==> src/rtl/sync_pulse_train_gen.sv <==
// Multi-channel programmable pulse-train generator.
// Each channel launches on the shared arm strobe or its own trigger edge, and produces delay/width/period/repeat timing.
module sync_pulse_train_gen #(
    parameter int N_CH  = 4,
    parameter int CNT_W = 32,
    parameter int REP_W = 16
) (
    input  logic                    clk,
    input  logic                    reset,
    input  logic                    arm,
    input  logic                    abort,
    input  logic [N_CH-1:0]         trig_in,
    input  logic [N_CH-1:0]         cfg_mode,
    input  logic [N_CH*CNT_W-1:0]   cfg_delay,
    input  logic [N_CH*CNT_W-1:0]   cfg_width,
    input  logic [N_CH*CNT_W-1:0]   cfg_period,
    input  logic [N_CH*REP_W-1:0]   cfg_repeat,
    output logic [N_CH-1:0]         pulse_out,
    output logic [N_CH-1:0]         busy,
    output logic [N_CH-1:0]         done,
    output logic [N_CH-1:0]         cfg_err,
    output logic [N_CH-1:0]         trig_missed
);

    typedef enum logic [1:0] {
        S_IDLE,
        S_DELAY,
        S_HIGH,
        S_LOW
    } state_t;

    logic [N_CH-1:0] trig_prev;
    logic [N_CH-1:0] trig_rise;

    // Tracks trig_in even during reset, so a level held through reset is never seen as an edge.
    always_ff @(posedge clk) begin
        trig_prev <= trig_in;
    end

    assign trig_rise = trig_in & ~trig_prev;

    for (genvar c = 0; c < N_CH; c++) begin : g_ch
        state_t            state, state_nx;
        logic [CNT_W-1:0]  cnt, cnt_nx;
        logic [CNT_W-1:0]  sh_width, sh_width_nx;
        logic [CNT_W-1:0]  sh_gap, sh_gap_nx;
        logic [REP_W-1:0]  rep_left, rep_left_nx;
        logic              sh_cont, sh_cont_nx;
        logic              sh_mode, sh_mode_nx;
        logic              pulse_r, busy_r;
        logic              done_r, done_nx;
        logic              err_r, err_nx;
        logic              miss_r, miss_nx;
        logic [CNT_W-1:0]  c_delay, c_width, c_period;
        logic [REP_W-1:0]  c_repeat;
        logic              launch, cfg_bad;

        assign c_delay  = cfg_delay[c*CNT_W +: CNT_W];
        assign c_width  = cfg_width[c*CNT_W +: CNT_W];
        assign c_period = cfg_period[c*CNT_W +: CNT_W];
        assign c_repeat = cfg_repeat[c*REP_W +: REP_W];
        assign launch   = cfg_mode[c] ? trig_rise[c] : arm;
        assign cfg_bad  = (c_width == '0) ||
                          ((c_repeat != REP_W'(1)) && (c_period <= c_width));

        always_ff @(posedge clk) begin
            if (reset) begin
                state    <= S_IDLE;
                cnt      <= '0;
                sh_width <= '0;
                sh_gap   <= '0;
                rep_left <= '0;
                sh_cont  <= 1'b0;
                sh_mode  <= 1'b0;
                pulse_r  <= 1'b0;
                busy_r   <= 1'b0;
                done_r   <= 1'b0;
                err_r    <= 1'b0;
                miss_r   <= 1'b0;
            end else begin
                state    <= state_nx;
                cnt      <= cnt_nx;
                sh_width <= sh_width_nx;
                sh_gap   <= sh_gap_nx;
                rep_left <= rep_left_nx;
                sh_cont  <= sh_cont_nx;
                sh_mode  <= sh_mode_nx;
                pulse_r  <= (state_nx == S_HIGH);
                busy_r   <= (state_nx != S_IDLE);
                done_r   <= done_nx;
                err_r    <= err_nx;
                miss_r   <= miss_nx;
            end
        end

        always_comb begin
            state_nx    = state;
            cnt_nx      = cnt;
            sh_width_nx = sh_width;
            sh_gap_nx   = sh_gap;
            rep_left_nx = rep_left;
            sh_cont_nx  = sh_cont;
            sh_mode_nx  = sh_mode;
            done_nx     = 1'b0;
            err_nx      = 1'b0;
            miss_nx     = 1'b0;

            if (abort) begin
                state_nx = S_IDLE;
            end else begin
                unique case (state)
                    S_IDLE: begin
                        if (launch) begin
                            if (cfg_bad) begin
                                err_nx = 1'b1;
                            end else begin
                                sh_width_nx = c_width;
                                sh_gap_nx   = c_period - c_width;
                                rep_left_nx = c_repeat;
                                sh_cont_nx  = (c_repeat == '0);
                                sh_mode_nx  = cfg_mode[c];
                                if (c_delay == '0) begin
                                    state_nx = S_HIGH;
                                    cnt_nx   = c_width;
                                end else begin
                                    state_nx = S_DELAY;
                                    cnt_nx   = c_delay;
                                end
                            end
                        end
                    end
                    S_DELAY: begin
                        if (cnt == CNT_W'(1)) begin
                            state_nx = S_HIGH;
                            cnt_nx   = sh_width;
                        end else begin
                            cnt_nx = cnt - CNT_W'(1);
                        end
                    end
                    S_HIGH: begin
                        if (cnt == CNT_W'(1)) begin
                            // Validation guarantees a non-zero gap whenever another pulse follows.
                            if (!sh_cont && rep_left == REP_W'(1)) begin
                                state_nx = S_IDLE;
                                done_nx  = 1'b1;
                            end else begin
                                state_nx = S_LOW;
                                cnt_nx   = sh_gap;
                                if (!sh_cont) begin
                                    rep_left_nx = rep_left - REP_W'(1);
                                end
                            end
                        end else begin
                            cnt_nx = cnt - CNT_W'(1);
                        end
                    end
                    S_LOW: begin
                        if (cnt == CNT_W'(1)) begin
                            state_nx = S_HIGH;
                            cnt_nx   = sh_width;
                        end else begin
                            cnt_nx = cnt - CNT_W'(1);
                        end
                    end
                endcase

                if ((state != S_IDLE) && sh_mode && trig_rise[c]) begin
                    miss_nx = 1'b1;
                end
            end
        end

        assign pulse_out[c]   = pulse_r;
        assign busy[c]        = busy_r;
        assign done[c]        = done_r;
        assign cfg_err[c]     = err_r;
        assign trig_missed[c] = miss_r;
    end

endmodule

==> config.mk <==
export PLATFORM = ihp-sg13g2
export DESIGN_NAME = sync_pulse_train_gen
export DESIGN_NICKNAME = d
export VERILOG_FILES = /design/src/rtl/sync_pulse_train_gen.sv
export SDC_FILE = /design/constraint.sdc
export NUM_CORES = 2
export LEC_CHECK = 0
export BUFFER_PORTS_ARGS = -buffer_cell sg13g2_buf_2
export CORE_AREA = 18 18 338 405
export CTS_CLUSTER_SIZE = 4
export DETAILED_ROUTE_END_ITERATION = 6
export DIE_AREA = 0 0 356 423
export GPL_ROUTABILITY_DRIVEN = 0
export HOLD_SLACK_MARGIN = 0.12
export PLACE_DENSITY = 0.81
export SYNTH_ARGS = -nofsm -noshare
export SYNTH_HDL_FRONTEND = slang
export SYNTH_SLANG_ARGS = --single-unit
==> constraint.sdc <==
create_clock -name clk -period 2.9 [get_ports clk]
set_input_delay 0.29 -clock clk [delete_from_list [all_inputs] [get_ports clk]]
set_output_delay 0.29 -clock clk [all_outputs]
set_load 0.05 [all_outputs]
==> flow_summary_export.csv <==
group,metric,value,unit
placed_design,placed_area,0.0715,mm^2
synth,yosys_warnings,1,
layout,fin_util,66.3,%
grt,grt_pass1_wl,260000,um
timing,period_needed,2850,ps
synth,synth_xor_area_share,5.56,%
clock_tree,cts_tree,"built",
synth,synth_compound_area_share,19.3,%
power,powerDensity,300,mW/mm^2
layout,fin_area,0.0818,mm^2
route,drc_errors,0,
layout,syn2layout_area_growth,21.8,%
route,postRouteAntennaNets,0,
timing,drv_slew,0,
synth,yosys_most_used_dff,"dfrbpq_1",
layout,regArea,0.0239,mm^2
timing,layout_worst_path_cycle_share,98.1,%
clock_tree,clk_pin_slew,20,ps
route,wl_metal4,12700,um
floorplan,fp-row-count,102,
clock_tree,cts_sinks,488,
clock_tree,clk_latency,400,ps
synth,synth-seq-cells,488,
timing,hold_violations,0,
synth,synth_area_per_cell,13.3,um^2
floorplan,taps,0,
route,dr_total_vias,38900,
worst_setup_path,worstPathArrival,3110,ps
worst_setup_path,start_kind,"input port",
outcome,failed_checks,"fanout limit",
placed_design,io_buffer_count,479,
grt,gr-usage-all-layers,14.4,%
layout,final_cell_mix,"nand2_1, a21oi_1, buf_2",
route,wirelength,172000,um
layout,nFillCells,5998,
grt,grt_max_degree,17,
layout,antenna_cells,0,
floorplan,die_width,356,um
route,dr_wl_metal3,76600,um
timing,max_slew_margin,79.6,%
timing,layout_setup_ws,53.8,ps
route,avgRoutedWirePerCell,28.4,um
layout,multi_input_area,0.0360,mm^2
grt,antenna_found_initial,0,
worst_setup_path,worstPathRequired,3160,ps
synth,netlist_instances,5062,
timing,max_slew.worst_pin.slew,512,ps
clock_tree,cts_made_buffers,171,
synth,synthSimpleGateAreaFrac,27.6,%
floorplan,initial_core_util,54.5,%
timing,drv_fanout,1,
power,power.leakage,3170,nW
floorplan,dieArea,0.151,mm^2
timing,timing.setup.tns,0,ps
outcome,status,"complete, but fails checks",
placed_design,place_ws,15.8,ps
worst_setup_path,cp_max_fo,8,
power,ir_drop,7.03,mV
clock_tree,cts-root-buf,"buf_16",
clock_tree,htreeDepth,5,
floorplan,die_h,423,um
synth,yosysUniqueCellTypes,41,
timing,setup_viol,0,
floorplan,core,0.123,mm^2
layout,final_common_cell,"nand2_1",
floorplan,io_pins,480,
synth,synth_mux_area_share,1.16,%
run,maxCapViolations,0,
synth,ys_seq_area_share,35.6,%
route,firstDrtPassIters,5,
route,vias_per_cell,6.43,
min_path,min_path_type,"in2reg",
worst_setup_path,worstSetupEndpointType,"flop",
route,drt-metal2-wl,82400,um
timing,fmax,0.351,GHz
synth,synth_comb_area_leader,"simple AND/OR/NAND/NOR gates",
synth,netlist_area,0.0671,mm^2
grt,grt.overflow.total,0,
timing,rsz0062_at_grt,"false",
grt,grt_pass1_vias,37700,
placed_design,hpwl,132000,um
layout,drive_gt1_share,12.5,%
timing,finClkSkew,10.3,ps
route,drt-initial-drc-count,2877,
clock_tree,cts_buffer_depth,4,
layout,final_net_count,6502,
worst_setup_path,crit_type,"in2reg",
## cell usage after synthesis, types with 62 or more instances
| cell | count | area share, % |
|---|---|---|
| nor4_1 | 126 | 2.0 |
| xnor2_1 | 152 | 3.3 |
| a21o_1 | 69 | 1.3 |
| a221oi_1 | 87 | 1.9 |
| nand2_1 | 662 | 7.2 |
| a21oi_1 | 627 | 8.5 |
| o21ai_1 | 373 | 5.0 |
| buf_1 | 412 | 4.5 |
| inv_1 | 157 | 1.3 |
| nand3_1 | 78 | 1.1 |
| buf_2 | 144 | 1.9 |
| nor3_1 | 193 | 2.6 |
| dfrbpq_1 | 488 | 36 |
| nor2b_1 | 118 | 1.6 |
| buf_4 | 62 | 1.3 |
| xor2_1 | 105 | 2.3 |
| and2_1 | 76 | 1.0 |
| a22oi_1 | 133 | 2.1 |
| nand2b_1 | 216 | 2.9 |
| nor2_1 | 422 | 4.6 |
## registers in the layout, indices dropped and copies added, names as in the netlist
signal         flops
g_ch.busy_r        4
g_ch.cnt         128
g_ch.done_r        4
g_ch.err_r         4
g_ch.miss_r        4
g_ch.pulse_r       4
g_ch.rep_left     64
g_ch.sh_cont       4
g_ch.sh_gap      128
g_ch.sh_mode       4
g_ch.sh_width    128
g_ch.state         8
trig_prev          4
## timing repair
action,in CTS,in global routing
hold buffers,131,2
endpoints found under the setup margin,0,52
gates resized for setup,0,1
setup buffers,0,2
hold endpoints to repair,133,2
## metal layers
layer   up-vias  share of wire (%)  global-route usage (%)
Metal5        -               0.16                  0.0136
Metal4       25                7.4                   0.982
Metal3     1930                 45                    23.0
Metal2    18000                 48                    35.0
Metal1    18900                  -                       -
## critical path: stages
cell and delay, ps:
dlygate4sd3_1 360, buf_2 110, nand2b_2 120, a221oi_1 320
nor4_1 100, or4_1 240, a21oi_2 150, a21o_2 200
a21o_2 130, a21oi_2 120, o21ai_1 210, nand3_1 170
buf_1 160, buf_1 170, nand2b_1 140, a21oi_1 110
## cells by family after synthesis
logic type	count (synthesis)
simple gates	2141
other cells	1
mux	43
compound gates	1308
buf+inv	824
xor+xnor	257
flops	488
## stage by stage
stage               cells  hold slack (ps)  power (W)
floorplan            5549              262     0.0118
global placement     5734              270     0.0124
detailed placement   5734              281     0.0124
CTS                  6042              121     0.0245
global route         6046              122     0.0252
finish               6046              167     0.0246
## worst paths after layout
check	from	endpoint	slack (ps)	cells after the start
max	cfg_width[1]	g_ch[0].cnt[21]	50	16
min	cfg_width[126]	g_ch[3].sh_width[30]	170	3
max reg2reg	g_ch[3].cnt[25]	g_ch[3].sh_width[10]	350	11
min reg2reg	g_ch[1].sh_mode	g_ch[1].miss_r	280	1
## report_power, final
group | total [W] | internal [W] | switching (W)
Sequential | 0.00965 | 0.00951 | 0.000140
Combinational | 0.00295 | 0.00117 | 0.00177
Clock | 0.0120 | 0.00885 | 0.00311
## final cells by class
| cell class | instances | share of cell area [%] |
|---|---|---|
| Clock buffer | 177 | 9.82 |
| Tie cell | 488 | 4.33 |
| Inverter | 159 | 1.06 |
| Timing Repair Buffer | 985 | 11.5 |
| Multi-Input combinational cell | 3749 | 44.0 |
| Sequential cell | 488 | 29.2 |
Power figures use the tool's default switching activity.
